**config.mk**
```make
export PLATFORM = ihp-sg13g2
export DESIGN_NAME = alu_op_sequencer_flat
export DESIGN_NICKNAME = d
export VERILOG_FILES = /design/src/rtl/alu_ctrl_pkg.sv /design/src/rtl/alu_op_sequencer_if.sv /design/src/rtl/alu_op_decode.sv /design/src/rtl/alu_op_sequencer.sv /design/src/flat_wrapper.sv
export SDC_FILE = /design/constraint.sdc
export NUM_CORES = 1
export LEC_CHECK = 0
export ABC_AREA = 1
export BUFFER_PORTS_ARGS = -buffer_cell sg13g2_buf_2
export CAP_MARGIN = 20
export CORE_MARGIN = 35
export CORE_UTILIZATION = 40
export DETAILED_ROUTE_END_ITERATION = 8
export GPL_ROUTABILITY_DRIVEN = 0
export PLACE_DENSITY = 0.73
export SETUP_SLACK_MARGIN = 0.2
export SLEW_MARGIN = 0
export SYNTH_ARGS = -nofsm -noshare
export SYNTH_HDL_FRONTEND = slang
export SYNTH_SLANG_ARGS = --single-unit
```
**constraint.sdc**
```tcl
create_clock -name clk -period 1 [get_ports clk]
set_clock_uncertainty 0.15 [all_clocks]
set_input_delay 0.05 -clock clk [delete_from_list [all_inputs] [get_ports clk]]
set_output_delay 0.05 -clock clk [all_outputs]
set_load 0.005 [all_outputs]
```
**src/rtl/alu_ctrl_pkg.sv**
```systemverilog
// Shared constants for the ALU control path.
// Holds the ALU control codes, the R-type funct encodings, the ALUOp classes
// and the sequencer FSM state type. Imported by alu_op_decode, the sequencer
// and its interface users.
package alu_ctrl_pkg;

  // ALU control codes driven on alu_ctrl
  localparam int unsigned ALU_ADD  = 0;
  localparam int unsigned ALU_SUB  = 1;
  localparam int unsigned ALU_AND  = 2;
  localparam int unsigned ALU_OR   = 3;
  localparam int unsigned ALU_XOR  = 4;
  localparam int unsigned ALU_SLL  = 5;
  localparam int unsigned ALU_SRL  = 6;
  localparam int unsigned ALU_BEQ  = 7;
  localparam int unsigned ALU_BNE  = 8;
  localparam int unsigned ALU_BGT  = 9;
  localparam int unsigned ALU_BGE  = 10;
  localparam int unsigned ALU_BLT  = 11;
  localparam int unsigned ALU_BLE  = 12;
  localparam int unsigned ALU_SLT  = 13;
  localparam int unsigned ALU_PASS = 14;  // ALU outputs operand B unchanged

  // R-type funct field encodings
  localparam logic [5:0] ADDFN = 6'b100000;
  localparam logic [5:0] SUBFN = 6'b100010;
  localparam logic [5:0] ANDFN = 6'b100100;
  localparam logic [5:0] ORFN  = 6'b100101;
  localparam logic [5:0] XORFN = 6'b100110;
  localparam logic [5:0] SLLFN = 6'b000000;
  localparam logic [5:0] SRLFN = 6'b000010;

  // ALUOp classes from the main control FSM
  localparam int unsigned ALUOP_RTYPE = 0;
  localparam int unsigned ALUOP_ADD   = 1;
  localparam int unsigned ALUOP_AND   = 2;
  localparam int unsigned ALUOP_OR    = 3;
  localparam int unsigned ALUOP_BEQ   = 4;
  localparam int unsigned ALUOP_BNE   = 5;
  localparam int unsigned ALUOP_BGT   = 6;
  localparam int unsigned ALUOP_BGE   = 7;
  localparam int unsigned ALUOP_BLT   = 8;
  localparam int unsigned ALUOP_BLE   = 9;
  localparam int unsigned ALUOP_SLT   = 10;

  // Sequencer FSM states
  typedef enum logic [1:0] {
    StIdle,
    StExec,
    StShift
  } seq_state_e;

endpackage

```
**src/rtl/alu_op_sequencer_if.sv**
```systemverilog
// Request/ALU-control bundle between the main control FSM, the ALU op
// sequencer and the datapath ALU.
//   master: main control side, drives the request and flush, observes results
//   slave : sequencer side, accepts requests, drives the ALU control outputs
interface alu_op_sequencer_if #(
  parameter int unsigned OP_W    = 4,
  parameter int unsigned CTRL_W  = 4,
  parameter int unsigned SHAMT_W = 5
);
  // request side
  logic               op_valid;
  logic               op_ready;
  logic [OP_W-1:0]    alu_op;
  logic [5:0]         funct;
  logic [SHAMT_W-1:0] shamt;
  logic               flush;
  // ALU control side
  logic [CTRL_W-1:0]  alu_ctrl;
  logic               alu_en;
  logic               alu_first;
  logic [SHAMT_W-1:0] alu_shamt;
  logic               busy;
  logic               done;
  logic               illegal;

  modport master (
    output op_valid, alu_op, funct, shamt, flush,
    input  op_ready, alu_ctrl, alu_en, alu_first, alu_shamt, busy, done, illegal
  );

  modport slave (
    input  op_valid, alu_op, funct, shamt, flush,
    output op_ready, alu_ctrl, alu_en, alu_first, alu_shamt, busy, done, illegal
  );
endinterface

```
**src/rtl/alu_op_decode.sv**
```systemverilog
// Combinational ALU control decode, shared with the single-cycle build.
// Ports:
//   alu_op_i   : operation class from main control
//   funct_i    : R-type function field (used only when alu_op_i is R-type)
//   code_o     : ALU control code
//   is_shift_o : R-type SLL/SRL
//   illegal_o  : R-type with an undecoded funct (code falls back to ADD)
module alu_op_decode
  import alu_ctrl_pkg::*;
#(
  parameter int unsigned OP_W   = 4,
  parameter int unsigned CTRL_W = 4
) (
  input  logic [OP_W-1:0]   alu_op_i,
  input  logic [5:0]        funct_i,
  output logic [CTRL_W-1:0] code_o,
  output logic              is_shift_o,
  output logic              illegal_o
);

  always_comb begin
    code_o     = CTRL_W'(ALU_ADD);
    is_shift_o = 1'b0;
    illegal_o  = 1'b0;
    if (alu_op_i == OP_W'(ALUOP_RTYPE)) begin
      case (funct_i)
        ADDFN:   code_o = CTRL_W'(ALU_ADD);
        SUBFN:   code_o = CTRL_W'(ALU_SUB);
        ANDFN:   code_o = CTRL_W'(ALU_AND);
        ORFN:    code_o = CTRL_W'(ALU_OR);
        XORFN:   code_o = CTRL_W'(ALU_XOR);
        SLLFN: begin
          code_o     = CTRL_W'(ALU_SLL);
          is_shift_o = 1'b1;
        end
        SRLFN: begin
          code_o     = CTRL_W'(ALU_SRL);
          is_shift_o = 1'b1;
        end
        default: illegal_o = 1'b1;
      endcase
    end else begin
      case (alu_op_i)
        OP_W'(ALUOP_ADD): code_o = CTRL_W'(ALU_ADD);
        OP_W'(ALUOP_AND): code_o = CTRL_W'(ALU_AND);
        OP_W'(ALUOP_OR):  code_o = CTRL_W'(ALU_OR);
        OP_W'(ALUOP_BEQ): code_o = CTRL_W'(ALU_BEQ);
        OP_W'(ALUOP_BNE): code_o = CTRL_W'(ALU_BNE);
        OP_W'(ALUOP_BGT): code_o = CTRL_W'(ALU_BGT);
        OP_W'(ALUOP_BGE): code_o = CTRL_W'(ALU_BGE);
        OP_W'(ALUOP_BLT): code_o = CTRL_W'(ALU_BLT);
        OP_W'(ALUOP_BLE): code_o = CTRL_W'(ALU_BLE);
        OP_W'(ALUOP_SLT): code_o = CTRL_W'(ALU_SLT);
        default:          code_o = CTRL_W'(ALU_ADD);
      endcase
    end
  end

endmodule

```
**src/rtl/alu_op_sequencer.sv**
```systemverilog
// Registered ALU control sequencer for the multicycle datapath.
// Accepts {alu_op, funct, shamt} on a valid/ready handshake and drives a
// registered ALU control code. With ITER_SHIFT = 1, shifts run as shamt
// single-bit steps, one per cycle. done pulses on the final step.
// Ports:
//   clk   : rising-edge clock
//   rst_n : synchronous active-low reset
//   bus   : slave side of alu_op_sequencer_if (request in, ALU control out)
module alu_op_sequencer
  import alu_ctrl_pkg::*;
#(
  parameter int unsigned OP_W       = 4,
  parameter int unsigned CTRL_W     = 4,
  parameter int unsigned SHAMT_W    = 5,
  parameter int unsigned ITER_SHIFT = 1
) (
  input logic              clk,
  input logic              rst_n,
  alu_op_sequencer_if.slave bus
);

  seq_state_e         state_q, state_d;
  logic [SHAMT_W-1:0] cnt_q, cnt_d;      // steps remaining, including the one on the outputs
  logic [CTRL_W-1:0]  ctrl_q, ctrl_d;
  logic [SHAMT_W-1:0] shamt_q, shamt_d;
  logic               en_q, en_d;
  logic               first_q, first_d;
  logic               done_q, done_d;
  logic               illegal_q, illegal_d;
  logic               busy_q, busy_d;

  logic [CTRL_W-1:0]  dec_code;
  logic               dec_is_shift;
  logic               dec_illegal;
  logic               iter_shift;

  alu_op_decode #(
    .OP_W   (OP_W),
    .CTRL_W (CTRL_W)
  ) u_decode (
    .alu_op_i   (bus.alu_op),
    .funct_i    (bus.funct),
    .code_o     (dec_code),
    .is_shift_o (dec_is_shift),
    .illegal_o  (dec_illegal)
  );

  assign iter_shift = (ITER_SHIFT != 0) && dec_is_shift;

  always_comb begin
    state_d   = state_q;
    cnt_d     = cnt_q;
    ctrl_d    = ctrl_q;
    shamt_d   = shamt_q;
    en_d      = 1'b0;
    first_d   = 1'b0;
    done_d    = 1'b0;
    illegal_d = 1'b0;
    busy_d    = 1'b0;

    if (bus.flush) begin
      // Abort; a request in the same cycle is dropped
      state_d = StIdle;
      cnt_d   = '0;
    end else begin
      unique case (state_q)
        StIdle: begin
          if (bus.op_valid) begin
            busy_d  = 1'b1;
            en_d    = 1'b1;
            first_d = 1'b1;
            if (iter_shift && (bus.shamt != '0)) begin
              state_d = StShift;
              cnt_d   = bus.shamt;
              ctrl_d  = dec_code;
              shamt_d = SHAMT_W'(1);
              done_d  = (bus.shamt == SHAMT_W'(1));
            end else begin
              // Iterative shift by zero degenerates to passing operand B
              state_d   = StExec;
              ctrl_d    = iter_shift ? CTRL_W'(ALU_PASS) : dec_code;
              shamt_d   = bus.shamt;
              done_d    = 1'b1;
              illegal_d = dec_illegal;
            end
          end
        end
        StExec: begin
          state_d = StIdle;
        end
        StShift: begin
          if (cnt_q == SHAMT_W'(1)) begin
            state_d = StIdle;
            cnt_d   = '0;
          end else begin
            cnt_d  = cnt_q - SHAMT_W'(1);
            busy_d = 1'b1;
            en_d   = 1'b1;
            done_d = (cnt_q == SHAMT_W'(2));
          end
        end
        default: begin
          state_d = StIdle;
          cnt_d   = '0;
        end
      endcase
    end
  end

  always_ff @(posedge clk) begin
    if (!rst_n) begin
      state_q   <= StIdle;
      cnt_q     <= '0;
      ctrl_q    <= '0;
      shamt_q   <= '0;
      en_q      <= 1'b0;
      first_q   <= 1'b0;
      done_q    <= 1'b0;
      illegal_q <= 1'b0;
      busy_q    <= 1'b0;
    end else begin
      state_q   <= state_d;
      cnt_q     <= cnt_d;
      ctrl_q    <= ctrl_d;
      shamt_q   <= shamt_d;
      en_q      <= en_d;
      first_q   <= first_d;
      done_q    <= done_d;
      illegal_q <= illegal_d;
      busy_q    <= busy_d;
    end
  end

  assign bus.op_ready  = ~busy_q;
  assign bus.alu_ctrl  = ctrl_q;
  assign bus.alu_shamt = shamt_q;
  assign bus.alu_en    = en_q;
  assign bus.alu_first = first_q;
  assign bus.done      = done_q;
  assign bus.illegal   = illegal_q;
  assign bus.busy      = busy_q;

endmodule
```
**src/flat_wrapper.sv**
```systemverilog
// flat-port wrapper written by rule: the top's interface ports become plain ports
module alu_op_sequencer_flat import alu_ctrl_pkg::*;
#(
  parameter int unsigned OP_W       = 4,
  parameter int unsigned CTRL_W     = 4,
  parameter int unsigned SHAMT_W    = 5,
  parameter int unsigned ITER_SHIFT = 1
)
  (clk, rst_n, bus_op_valid, bus_alu_op, bus_funct, bus_shamt, bus_flush, bus_op_ready, bus_alu_ctrl, bus_alu_en, bus_alu_first, bus_alu_shamt, bus_busy, bus_done, bus_illegal);
  alu_op_sequencer_if #(.OP_W(OP_W), .CTRL_W(CTRL_W), .SHAMT_W(SHAMT_W)) bus_i ();
  input logic clk;
  input logic rst_n;
  input wire logic [$bits(bus_i.op_valid)-1:0] bus_op_valid;
  input wire logic [$bits(bus_i.alu_op)-1:0] bus_alu_op;
  input wire logic [$bits(bus_i.funct)-1:0] bus_funct;
  input wire logic [$bits(bus_i.shamt)-1:0] bus_shamt;
  input wire logic [$bits(bus_i.flush)-1:0] bus_flush;
  output wire logic [$bits(bus_i.op_ready)-1:0] bus_op_ready;
  output wire logic [$bits(bus_i.alu_ctrl)-1:0] bus_alu_ctrl;
  output wire logic [$bits(bus_i.alu_en)-1:0] bus_alu_en;
  output wire logic [$bits(bus_i.alu_first)-1:0] bus_alu_first;
  output wire logic [$bits(bus_i.alu_shamt)-1:0] bus_alu_shamt;
  output wire logic [$bits(bus_i.busy)-1:0] bus_busy;
  output wire logic [$bits(bus_i.done)-1:0] bus_done;
  output wire logic [$bits(bus_i.illegal)-1:0] bus_illegal;
  assign bus_i.op_valid = bus_op_valid;
  assign bus_i.alu_op = bus_alu_op;
  assign bus_i.funct = bus_funct;
  assign bus_i.shamt = bus_shamt;
  assign bus_i.flush = bus_flush;
  assign bus_op_ready = bus_i.op_ready;
  assign bus_alu_ctrl = bus_i.alu_ctrl;
  assign bus_alu_en = bus_i.alu_en;
  assign bus_alu_first = bus_i.alu_first;
  assign bus_alu_shamt = bus_i.alu_shamt;
  assign bus_busy = bus_i.busy;
  assign bus_done = bus_i.done;
  assign bus_illegal = bus_i.illegal;
  alu_op_sequencer #(.OP_W(OP_W), .CTRL_W(CTRL_W), .SHAMT_W(SHAMT_W), .ITER_SHIFT(ITER_SHIFT)) u_core (.clk(clk), .rst_n(rst_n), .bus(bus_i));
endmodule
```
=== Word level (Yosys, flattened, before mapping) ===
Memories as Yosys holds them, arrays and structs flattened.
Cells that the tools add are included.

* Bits in registers: 20
* ROM bits: 64
* Bits of input ports: 19
* Output and inout port bits: 15
* Memories: 1

{| class="wikitable"
|+ Memories
! memory !! words !! width !! rd ports !! clocked after Yosys merged registers in !! wr ports !! RTL line !! text
|-
| (no name shown) || 16 || 4 || 1 || 0 || 0 || alu_op_decode.sv:43 || <nowiki>case (alu_op_i)</nowiki>
|}

* $add $sub $neg: 1
* Eq/ne operators: 14
* Muxes and demuxes: 23
* Bitwise logic cells: 7
* Reduce and logical (&&, ||, !) cells: 13

{| class="wikitable"
|+ Operators with widths
! cell !! number
|-
| == test 6 bit (second input constant) || 5
|-
| two-way mux 5 bit || 4
|-
| case mux 3 bit (6 select lines) || 1
|-
| case mux 5 bit (3 select lines) || 1
|-
| two-way mux 4 bit || 3
|-
| == test 5 x 1 -> 1 bit (second input constant) || 2
|-
| two-way mux 1 bit || 8
|-
| inverter 1 bit || 7
|-
| OR reduction 7 bit || 1
|-
| == test 6 x 2 -> 1 bit (second input constant) || 1
|-
| logical NOT 6 bit || 1
|-
| two-way mux 2 bit || 3
|-
| AND reduction 3 bit || 2
|-
| OR reduction 6 bit || 1
|-
| == test 5 x 2 -> 1 bit (second input constant) || 1
|-
| nonzero test 5 bit || 1
|-
| subtractor 5 x 1 -> 5 bit (second input constant) || 1
|-
| logical NOT 4 bit || 1
|-
| != test 2 x 1 -> 1 bit (second input constant) || 2
|-
| case mux 1 bit (2 select lines) || 2
|-
| case mux 2 bit (2 select lines) || 1
|-
| OR reduction 2 bit || 2
|-
| OR reduction 3 bit || 1
|-
| == test 2 x 1 -> 1 bit (second input constant) || 1
|-
| other kinds (5) || 5
|}

=== Logic depth before layout (Yosys ltp) ===
Gate-level depths: netlist of run 1.

* Depth in word-level cells: 8
* Mapped depth: 10
* Depth with buffers taken out: 10

=== Modules after synthesis ===
Synthesis of run 1 repeated with hierarchy kept, for this count alone.

* Cells, all modules: 189
* Area, all modules: 2335.0 um^2

{| class="wikitable"
|+ By module, submodules not included
! module !! times used !! cells each !! area an instance (um^2) !! seq. area each (um^2)
|-
| alu_op_sequencer || 1 || 137 || 1915.9 || 979.8
|-
| alu_op_decode || 1 || 52 || 419.1 || 0.0
|}

=== Worst setup path after synthesis of run 1 ===
Ideal clock, no wire load.

* Kind: reg2reg
* Start: register u_core.state_q[1]
* End: register u_core.ctrl_q[0], in the netlist u_core.bus.alu_ctrl[0]
* Library setup time: 0.120 ns
* Arrival: 0.793 ns
* Required time: 0.730 ns
* Setup slack: -0.063 ns
* Stages on the path, launching flop included: 9
* Buffers on the path: 1
* Period minus slack after synthesis: 1.063 ns
* Cells stage by stage: dfrbpq_1 nor2_2 nand2_1 or2_1 buf_4 nor2_2 nor2b_1 nor2b_1 nor2b_1

* Longest elaborated chain between the ends: 2

{| class="wikitable"
|+ Ends and longest elaborated chain
! what !! RTL line !! text
|-
| from (decl) || alu_op_sequencer.sv:22 || <nowiki>seq_state_e state_q, state_d;</nowiki>
|-
| from (signal assigned) || alu_op_sequencer.sv:112 || <nowiki>state_q <= StIdle;</nowiki>
|-
| from (signal assigned) || alu_op_sequencer.sv:122 || <nowiki>state_q <= state_d;</nowiki>
|-
| logical NOT 2 bit || alu_op_sequencer.sv:66 || <nowiki>unique case (state_q)</nowiki>
|-
| AND reduction 3 bit (no source line) || - ||
|-
| to (signal assigned) || alu_op_sequencer.sv:124 || <nowiki>ctrl_q <= ctrl_d;</nowiki>
|-
| to (decl) || alu_op_sequencer.sv:24 || <nowiki>logic [CTRL_W-1:0] ctrl_q, ctrl_d;</nowiki>
|}

Every way passes these cells.
A chain may end at the register's enable or synchronous reset.

=== Worst setup path in the final report of run 1 ===
* Start: register u_core.state_q[0]
* End: register u_core.ctrl_q[2], in the netlist u_core.bus.alu_ctrl[2]

Same word-level chain as after synthesis.

==> results.sh, run 1 <==
export IMPL_slew_violations=0
export IMPL_totalPowerFinal_mw=1.694
export IMPL_grt_pass1_wl_mm=7.948
export IMPL_synthToLayoutAreaGrowth_pct=45.43
export IMPL_cts_tree="built"
export IMPL_hold_path_class="in -> reg"
export IMPL_ys_top_cells_by_area="dfrbpq_1 (43%), nand2_1 (10%), nor2_1 (8.6%), a21oi_1 (6.0%), nor2b_1 (4.8%)"
export IMPL_avgViaCountPerCell=4.779
export IMPL_start_util_pct=42.21
export IMPL_ioPinCount=34
export IMPL_rsz0062_at_grt="yes"
export IMPL_antenna_found_initial=0
export IMPL_start_kind="flop"
export IMPL_vias=1343
export IMPL_drv_cap=0
export IMPL_grt_pass1_vias=1367
export IMPL_drv_fanout=0
export IMPL_yosys_register_bits=20
export IMPL_fillerInstances=315
export IMPL_setup_viol=17
export IMPL_fin_setup_tns_ns=-0.7609
export IMPL_tightest_slew_ns=0.1555
export IMPL_place_hpwl_mm=4.335
export IMPL_ys_warn_count=1
export IMPL_port_buffer_count=33
export IMPL_initialDrtViolationCount=42
export IMPL_final_hold_worst_slack_ns=-0.03653
export IMPL_h_tree_depth=2
export IMPL_final_min_clock_period_ns=1.073
export IMPL_dp_cells=265
export IMPL_timing_final_crit_share_pct=107.3
export IMPL_clock_fmax_ghz=0.9316
export IMPL_violations="negative hold slack, negative setup slack"
export IMPL_tap_cell_count=0
export IMPL_crit_required_ns=0.91
export IMPL_timing_final_hold_violations=2
export IMPL_wl_per_cell_um=19.16
export IMPL_cts_hold_buffers=2
export IMPL_cp_arrival_ns=0.98
export IMPL_ys_types=25
export IMPL_end_kind="flop"
export IMPL_rows=19
export IMPL_drive_gt1_share_pct=32.03
export IMPL_yosysSeqAreaShare_pct=42.89
export IMPL_synth_top_area_share_pct=42.89
export IMPL_vdd_drop_max_uv=4639
export IMPL_globalRouteOverflowTotal=0
export IMPL_fin_cells=281
export IMPL_syn_avg_cell_area_um2=12.91
export IMPL_power_density_mw_per_mm2=510.0
export IMPL_mappedNetlistArea_mm2=0.002284
export IMPL_clk_latency_ns=0.18
export IMPL_max_slew_margin_pct=93.80
export IMPL_fp_dieH_um=145.6
export IMPL_fin_ws_ns=-0.07343
export IMPL_root_buffer="buf_4"
export IMPL_yosysTopAreaCell="dfrbpq_1"
export IMPL_status="complete, but fails checks"
export IMPL_antennaDiodeCount=0
export IMPL_cts_buffers=5
export IMPL_p_leak_nw=145.4
export IMPL_dieArea_mm2=0.02119
export IMPL_pre_cts_ws_ns=-0.06038
export IMPL_drc=0
export IMPL_die_w_um=145.6
export IMPL_worstSetupPathType="reg -> reg"
export IMPL_grt_max_degree=9
export IMPL_routed_wl_mm=5.385
export IMPL_ant_nets=0
export IMPL_synthCells=177
export IMPL_nets=302
export IMPL_cts_max_path_buffers=2
export IMPL_drtPass1Iterations=4
export IMPL_core_area_mm2=0.005412
export IMPL_clk_pin_slew_worst_paths_ns=0.04
export IMPL_cts_sinks=20
export IMPL_cp_max_fo=4
export IMPL_track_usage_pct=3.309
## Yosys cell counts, drive strengths merged
cell type,instances
tiehi,1
nor2,33
dfrbpq,20
o21ai,10
nor2b,12
nand3,11
nand2b,1
a21oi,15
a22oi,3
buf,3
xnor2,2
or2,1
a21o,1
nand4,1
and2,1
nand2,35
nand3b,2
inv,20
xor2,1
nor3,4
## state kept, by name (all words and copies together) (netlist names)
signal / flops
u_core.state_q: 2
u_core.bus.illegal: 1
u_core.bus.alu_shamt: 5
u_core.bus.alu_en: 1
u_core.bus.alu_first: 1
u_core.bus.done: 1
u_core.bus.alu_ctrl: 4
u_core.cnt_q: 5
## cell type report
type	instances	area, um2	area share, %
Multi-Input combinational cell	133	1257	37.85
Tie cell	20	145.2	4.369
Clock buffer	5	72.58	2.185
Timing Repair Buffer	83	727.6	21.90
Sequential cell	20	987.0	29.71
Inverter	20	132.5	3.987
## report_power, final
| part | switching [mW] | internal (mW) |
|---|---|---|
| clock network | 0.165 | 0.183 |
| logic | 0.112 | 0.108 |
| registers | 0.00884 | 1.12 |
| total | 0.286 | 1.41 |
## stage by stage
| stage | area (um2) | utilization [%] | hold slack, ns |
|---|---|---|---|
| 3_3_place_gp | 2988 | 55.21 | 0.1048 |
| 3_5_place_dp | 2988 | 55.21 | 0.1031 |
| 6_report | 3322 | 61.38 | -0.03653 |
| 2_1_floorplan | 2437 | - | 0.02966 |
| 4_1_cts | 3210 | 59.30 | -0.05514 |
| 5_1_grt | 3322 | 61.38 | -0.03123 |
## cells in the final DEF, fill, tap and decap left out, types with 2 or more instances in the layout
master,netlist,layout
buf_2,1,37
dlygate4sd3_1,0,2
nor2_2,6,12
tiehi,1,20
nand3_1,11,11
nor2b_1,12,6
dfrbpq_1,20,16
nand3b_1,2,2
nand2_1,32,26
a21oi_2,0,2
inv_1,16,13
buf_4,1,6
a22oi_1,3,3
xnor2_1,2,2
inv_2,4,6
buf_1,1,41
nor3_2,0,4
dfrbpq_2,0,4
nor2_1,27,21
nand2_2,3,9
buf_8,0,2
nor2b_2,0,6
a21oi_1,15,13
o21ai_1,10,10
## per-layer routing
layer   track usage, %  wire length, um
Metal2           7.886             2920
Metal5               0                0
Metal4               0               95
Metal3           5.560             2369
## what timing repair did
| action | CTS | global route |
|---|---|---|
| resized for setup | 22 | 16 |
| hold endpoints to repair | 6 | 2 |
| endpoints found under the setup margin | 20 | 20 |
| pin swaps | 12 | 10 |
| setup buffers | 5 | 4 |
## kinds of logic after synthesis
logic type	after synthesis	synth area share, %
simple gates	101	36.54
compound gates	29	11.91
buf+inv	23	6.434
flops	20	42.89
xor+xnor	3	1.906
other cells	1	0.3177
## final timing paths
path	from	to	slack [ns]	depth (start not counted)
worst max-delay path	u_core.state_q[0]	u_core.bus.alu_ctrl[2]	-0.07	7
worst max register to register	u_core.state_q[0]	u_core.bus.alu_ctrl[2]	-0.07	7
worst min register to register	u_core.cnt_q[2]	u_core.cnt_q[2]	0.18	2
worst min-delay path	bus_flush	u_core.state_q[1]	-0.04	4
## worst max-delay path, cell delays in order, from the launching register on
cell,delay [ns]
dfrbpq_2,0.19
nor2_2,0.07
nand2_2,0.06
or2_2,0.15
buf_4,0.09
nor2_2,0.09
a21oi_1,0.06
a21oi_1,0.08
No activity file was read; power rests on OpenSTA's default activity.
==> inputs of run 2 (changes only) <==
--- a/config.mk
+++ b/config.mk
@@ -13,7 +13,7 @@
 export DETAILED_ROUTE_END_ITERATION = 8
 export GPL_ROUTABILITY_DRIVEN = 0
 export PLACE_DENSITY = 0.73
-export SETUP_SLACK_MARGIN = 0.2
+export SETUP_SLACK_MARGIN = 0.5
 export SLEW_MARGIN = 0
 export SYNTH_ARGS = -nofsm -noshare
 export SYNTH_HDL_FRONTEND = slang
==> results.sh, run 2 (synthesis gave the netlist of run 1 again) <==
export IMPL_multi_input_comb_area_mm2=0.001265
export IMPL_setup_viol=4
export IMPL_hold_path_class="in -> reg"
export IMPL_holdPathStages=3
export IMPL_totalPowerFinal_mw=1.759
export IMPL_nets=296
export IMPL_most_common_layout_cells="buf_1 (42), buf_2 (28), nand2_1 (26), tiehi (20), nor2_1 (19)"
export IMPL_vias=1341
export IMPL_reg2reg_to="u_core.bus.alu_shamt[0]"
export IMPL_final_min_clock_period_ns=1.027
export IMPL_synthToLayoutAreaGrowth_pct=48.13
export IMPL_routed_wl_mm=5.450
export IMPL_tightest_slew_ns=0.1567
export IMPL_h_tree_depth=2
export IMPL_final_common_cell="buf_1"
export IMPL_p_leak_nw=145.3
export IMPL_place_hpwl_mm=4.465
export IMPL_reg2reg_slack_ns=-0.03
export IMPL_vdd_drop_max_uv=4035
export IMPL_worstHoldStart="rst_n"
export IMPL_drc=0
export IMPL_rsz0062_at_grt="yes"
export IMPL_max_slew_margin_pct=93.75
export IMPL_drtPass1Iterations=4
export IMPL_violations="negative hold slack, negative setup slack"
export IMPL_ioPinCount=34
export IMPL_path_cells="nor2_2 > nand2_2 > or2_2 > buf_4 > inv_4 > o21ai_1 > a21oi_1"
export IMPL_worst_path_max_delay_cell="dfrbpq_2"
export IMPL_grt_pass1_vias=1337
export IMPL_r2r_start="u_core.state_q[0]"
export IMPL_die_w_um=145.6
export IMPL_status="complete, but fails checks"
export IMPL_port_buffer_count=33
export IMPL_globalRouteOverflowTotal=0
export IMPL_fin_cells=278
export IMPL_power_density_mw_per_mm2=519.8
export IMPL_crit_required_ns=0.91
export IMPL_cts_max_path_buffers=2
export IMPL_clk_pin_slew_worst_paths_ns=0.04
export IMPL_holdPathEnd="u_core.bus.alu_shamt[2]"
export IMPL_clk_latency_ns=0.19
export IMPL_grt_pass1_wl_mm=8.193
export IMPL_path_buf_inv=2
export IMPL_track_usage_pct=3.437
export IMPL_root_buffer="buf_4"
export IMPL_avgViaCountPerCell=4.824
export IMPL_fp_dieH_um=145.6
export IMPL_core_area_mm2=0.005412
export IMPL_start_kind="flop"
export IMPL_slowest_delay_ns=0.19
export IMPL_rows=19
export IMPL_cp_max_fo=7
export IMPL_ant_nets=0
export IMPL_cp_arrival_ns=0.94
export IMPL_cp_top_family="simple AND/OR/NAND/NOR gates"
export IMPL_antennaDiodeCount=0
export IMPL_dp_cells=259
export IMPL_final_hold_worst_slack_ns=-0.07625
export IMPL_wl_per_cell_um=19.60
export IMPL_ff2ff_path_depth=7
export IMPL_regArea_um2=996.1
export IMPL_initialDrtViolationCount=36
export IMPL_drv_cap=0
export IMPL_clock_fmax_ghz=0.9739
export IMPL_cts_buffers=5
export IMPL_tap_cell_count=0
export IMPL_end_kind="flop"
export IMPL_dieArea_mm2=0.02119
export IMPL_timing_final_hold_violations=13
export IMPL_cts_sinks=20
export IMPL_timing_final_crit_share_pct=102.7
export IMPL_cts_tree="built"
export IMPL_fin_ws_ns=-0.02677
export IMPL_slew_violations=0
export IMPL_start_util_pct=42.21
export IMPL_grt_max_degree=9
export IMPL_worstSetupPathType="reg -> reg"
export IMPL_fillerInstances=306
export IMPL_drv_fanout=0
export IMPL_antenna_found_initial=0
export IMPL_drive_gt1_share_pct=34.53
==> run 2: cell types whose count changed in the layout (fill, tap and decap cells not counted), moves of 3 or more <==
cell / change
buf_2: -9
buf_8: +6
dfrbpq_1: -5
dfrbpq_2: +5
nor2b_1: +3
nor2b_2: -3
==> run 2: cell type report <==
class                      instances  area share, %
sequential                        20          29.44
multi-input combinational        133          37.37
clock buffer                       8          2.788
inverter                          20          3.807
tie                               20          4.290
timing repair buffer              77          22.31
==> run 2: power breakdown <==
| group | switching [mW] | internal [mW] |
|---|---|---|
| Combinational | 0.111 | 0.117 |
| Clock | 0.183 | 0.217 |
| Sequential | 0.0106 | 1.12 |
==> run 2: worst max-delay path by stage <==
stage | cells after the start | startpoint | endpoint
global placement | 11 | bus_alu_op[1] | u_core.cnt_q[0]
global route | 7 | u_core.state_q[0] | u_core.bus.alu_ctrl[0]
detailed placement | 6 | u_core.state_q[0] | u_core.bus.alu_shamt[0]
floorplan | 8 | u_core.state_q[0] | u_core.bus.alu_ctrl[0]
finish | 7 | u_core.state_q[0] | u_core.bus.alu_shamt[0]
CTS | 7 | u_core.state_q[0] | u_core.bus.alu_ctrl[0]
==> run 2: what timing repair did <==
action | CTS | global route
endpoints found under the hold margin | 13 | 11
cloned | 0 | 0
setup buffers | 10 | 1
gates resized for setup | 23 | 15
pin swaps | 10 | 3
setup endpoints to repair | 35 | 35
==> run 2: through the flow <==
step	hold slack (ns)	utilization, %	setup TNS (ns)	setup slack (ns)	cell area, um2
2_1_floorplan	0.02966	-	-0.2738	-0.04775	2469
3_5_place_dp	0.1093	55.18	-0.4959	-0.06120	2987
5_1_grt	-0.07891	62.52	-0.6981	-0.09404	3384
4_1_cts	-0.08596	60.31	-0.06794	-0.03232	3264
6_report	-0.07625	62.52	-0.05400	-0.02677	3384
3_3_place_gp	0.1019	55.18	-0.2211	-0.03169	2987
==> run 2: tightest hold or removal path: cells and delay by family <==
family | cells | cell delay, ns
compound gates | 1 | 0.06
buf+inv | 1 | 0.09
simple gates | 1 | 0.03
==> run 2: layer usage <==
layer	share of wire, %	wire, um	global-route usage [%]	up-vias
Metal1	-	-	-	762
Metal2	54	2919	8.256	556
Metal3	45	2445	5.724	23
Metal4	1.5	84	0	0
Metal5	0	0	0	-
==> inputs of run 3 (changes only) <==
--- a/config.mk
+++ b/config.mk
@@ -12,7 +12,7 @@
 export CORE_UTILIZATION = 40
 export DETAILED_ROUTE_END_ITERATION = 8
 export GPL_ROUTABILITY_DRIVEN = 0
-export PLACE_DENSITY = 0.73
+export PLACE_DENSITY = 0.71
 export SETUP_SLACK_MARGIN = 0.5
 export SLEW_MARGIN = 0
 export SYNTH_ARGS = -nofsm -noshare
==> constraint.sdc (replaced) <==
create_clock -name clk -period 1.15 [get_ports clk]
set_clock_uncertainty 0.15 [all_clocks]
set_input_delay 0.0575 -clock clk [delete_from_list [all_inputs] [get_ports clk]]
set_output_delay 0.0575 -clock clk [all_outputs]
set_load 0.005 [all_outputs]
==> results.sh, run 3 (synthesis gave the netlist of run 1 again) <==
export IMPL_wl_per_cell_um=20.51
export IMPL_fin_cells=262
export IMPL_slew_violations=0
export IMPL_nets=280
export IMPL_drtPass1Iterations=4
export IMPL_fin_setup_tns_ns=0
export IMPL_ioPinCount=34
export IMPL_end_kind="flop"
export IMPL_place_hpwl_mm=4.140
export IMPL_rsz0062_at_grt="yes"
export IMPL_clk_pin_slew_worst_paths_ns=0.04
export IMPL_cp_top_family="simple AND/OR/NAND/NOR gates"
export IMPL_start_kind="flop"
export IMPL_path_cells="nor2_2 > nand2_2 > or2_2 > nor2_2 > nor2b_2 > nor2b_1 > nor2b_1"
export IMPL_dp_cells=232
export IMPL_drv_cap=0
export IMPL_cp_max_fo=6
export IMPL_start_util_pct=42.21
export IMPL_final_hold_worst_slack_ns=-0.09845
export IMPL_cts_tree="built"
export IMPL_port_buffer_count=33
export IMPL_final_common_cell="buf_2"
export IMPL_grt_max_degree=9
export IMPL_grt_pass1_vias=1362
export IMPL_path_buf_inv=0
export IMPL_synthToLayoutAreaGrowth_pct=39.87
export IMPL_antenna_found_initial=0
export IMPL_totalPowerFinal_mw=1.507
export IMPL_clk_latency_ns=0.19
export IMPL_timing_final_hold_violations=12
export IMPL_timing_final_crit_share_pct=93.06
export IMPL_routed_wl_mm=5.373
export IMPL_worst_path_max_delay_cell="dfrbpq_2"
export IMPL_drc=0
export IMPL_worstSetupPathType="reg -> reg"
export IMPL_drv_fanout=0
export IMPL_status="complete, but fails checks"
export IMPL_violations="negative hold slack"
export IMPL_max_slew_margin_pct=93.44
export IMPL_vias=1315
export IMPL_final_min_clock_period_ns=1.070
export IMPL_hold_path_class="in -> reg"
export IMPL_setup_viol=0
export IMPL_grt_pass1_wl_mm=8.013
export IMPL_root_buffer="buf_4"
export IMPL_initialDrtViolationCount=61
export IMPL_multi_input_comb_area_mm2=0.001246
export IMPL_tap_cell_count=0
export IMPL_ant_nets=0
export IMPL_antennaDiodeCount=0
export IMPL_vdd_drop_max_uv=3340
export IMPL_avgViaCountPerCell=5.019
export IMPL_most_common_layout_cells="buf_2 (33), nand2_1 (29), buf_1 (26), nor2_1 (21), tiehi (20)"
export IMPL_cts_sinks=20
export IMPL_cts_buffers=5
export IMPL_h_tree_depth=2
export IMPL_drive_gt1_share_pct=33.97
export IMPL_p_leak_nw=153.7
export IMPL_power_density_mw_per_mm2=471.7
export IMPL_globalRouteOverflowTotal=0
export IMPL_fillerInstances=314
export IMPL_crit_required_ns=1.07
export IMPL_clock_fmax_ghz=0.9344
export IMPL_core_area_mm2=0.005412
export IMPL_track_usage_pct=3.323
export IMPL_regArea_um2=992.5
export IMPL_dieArea_mm2=0.02119
export IMPL_cp_arrival_ns=0.99
export IMPL_cts_max_path_buffers=2
export IMPL_slowest_delay_ns=0.19
export IMPL_die_w_um=145.6
export IMPL_rows=19
export IMPL_fp_dieH_um=145.6
export IMPL_tightest_slew_ns=0.1644
==> run 3: cell types whose count changed in the layout (fill, tap and decap cells not counted) <==
cell,before,now
buf_1,42,26
buf_2,28,33
buf_8,8,5
nand2_1,26,29
nand2_2,9,6
buf_4,7,5
dfrbpq_1,11,13
dfrbpq_2,9,7
nor2_1,19,21
nor2_2,14,12
inv_2,8,7
inv_4,1,2
==> run 3: final cells by class <==
class	instances	area share (%)
Clock buffer	8	2.953
Timing Repair Buffer	61	18.29
Inverter	20	4.145
Tie cell	20	4.543
Multi-Input combinational cell	133	39.01
Sequential cell	20	31.06
==> run 3: metal layers <==
layer	global-route usage (%)	routed length (um)
Metal2	8.112	2822
Metal3	5.429	2416
Metal4	0	133
Metal5	0	0
==> run 3: report_power, final <==
group	total (mW)	internal (mW)	switching, mW
sequential	0.980	0.972	0.00775
clock	0.347	0.189	0.158
combinational	0.180	0.0856	0.0947
total	1.51	1.25	0.261
==> run 3: metrics by stage <==
stage / setup WS (ns) / instance area [um2] / utilization, %
CTS: 0.1102 / 3086 / 57.02
global placement: 0.07037 / 2781 / 51.39
global route: 0.03213 / 3195 / 59.03
detailed placement: 0.04853 / 2781 / 51.39
finish: 0.07984 / 3195 / 59.03
floorplan: 0.1023 / 2469 / -
==> run 3: final timing paths <==
kind,startpoint,to,slack [ns],depth (start not counted)
max reg2reg,u_core.state_q[0],u_core.bus.alu_ctrl[0],0.08,7
max,u_core.state_q[0],u_core.bus.alu_ctrl[0],0.08,7
min,rst_n,u_core.bus.alu_shamt[0],-0.1,3
min reg2reg,u_core.cnt_q[3],u_core.cnt_q[3],0.19,2
==> run 3: timing repair <==
action                     in CTS  in global routing
pin swaps                      15                  7
gates cloned                    0                  0
gates resized for setup        18                 13
setup endpoints to repair      35                 35
setup buffers                  19                  3
hold endpoints to repair       14                 12
==> run 3: worst reg2reg max path, stage delays in order, from the launching register on <==
cell      delay [ns]
dfrbpq_2        0.19
nor2_2          0.07
nand2_2         0.05
or2_2           0.18
nor2_2          0.10
nor2b_2         0.12
nor2b_1         0.04
nor2b_1         0.05
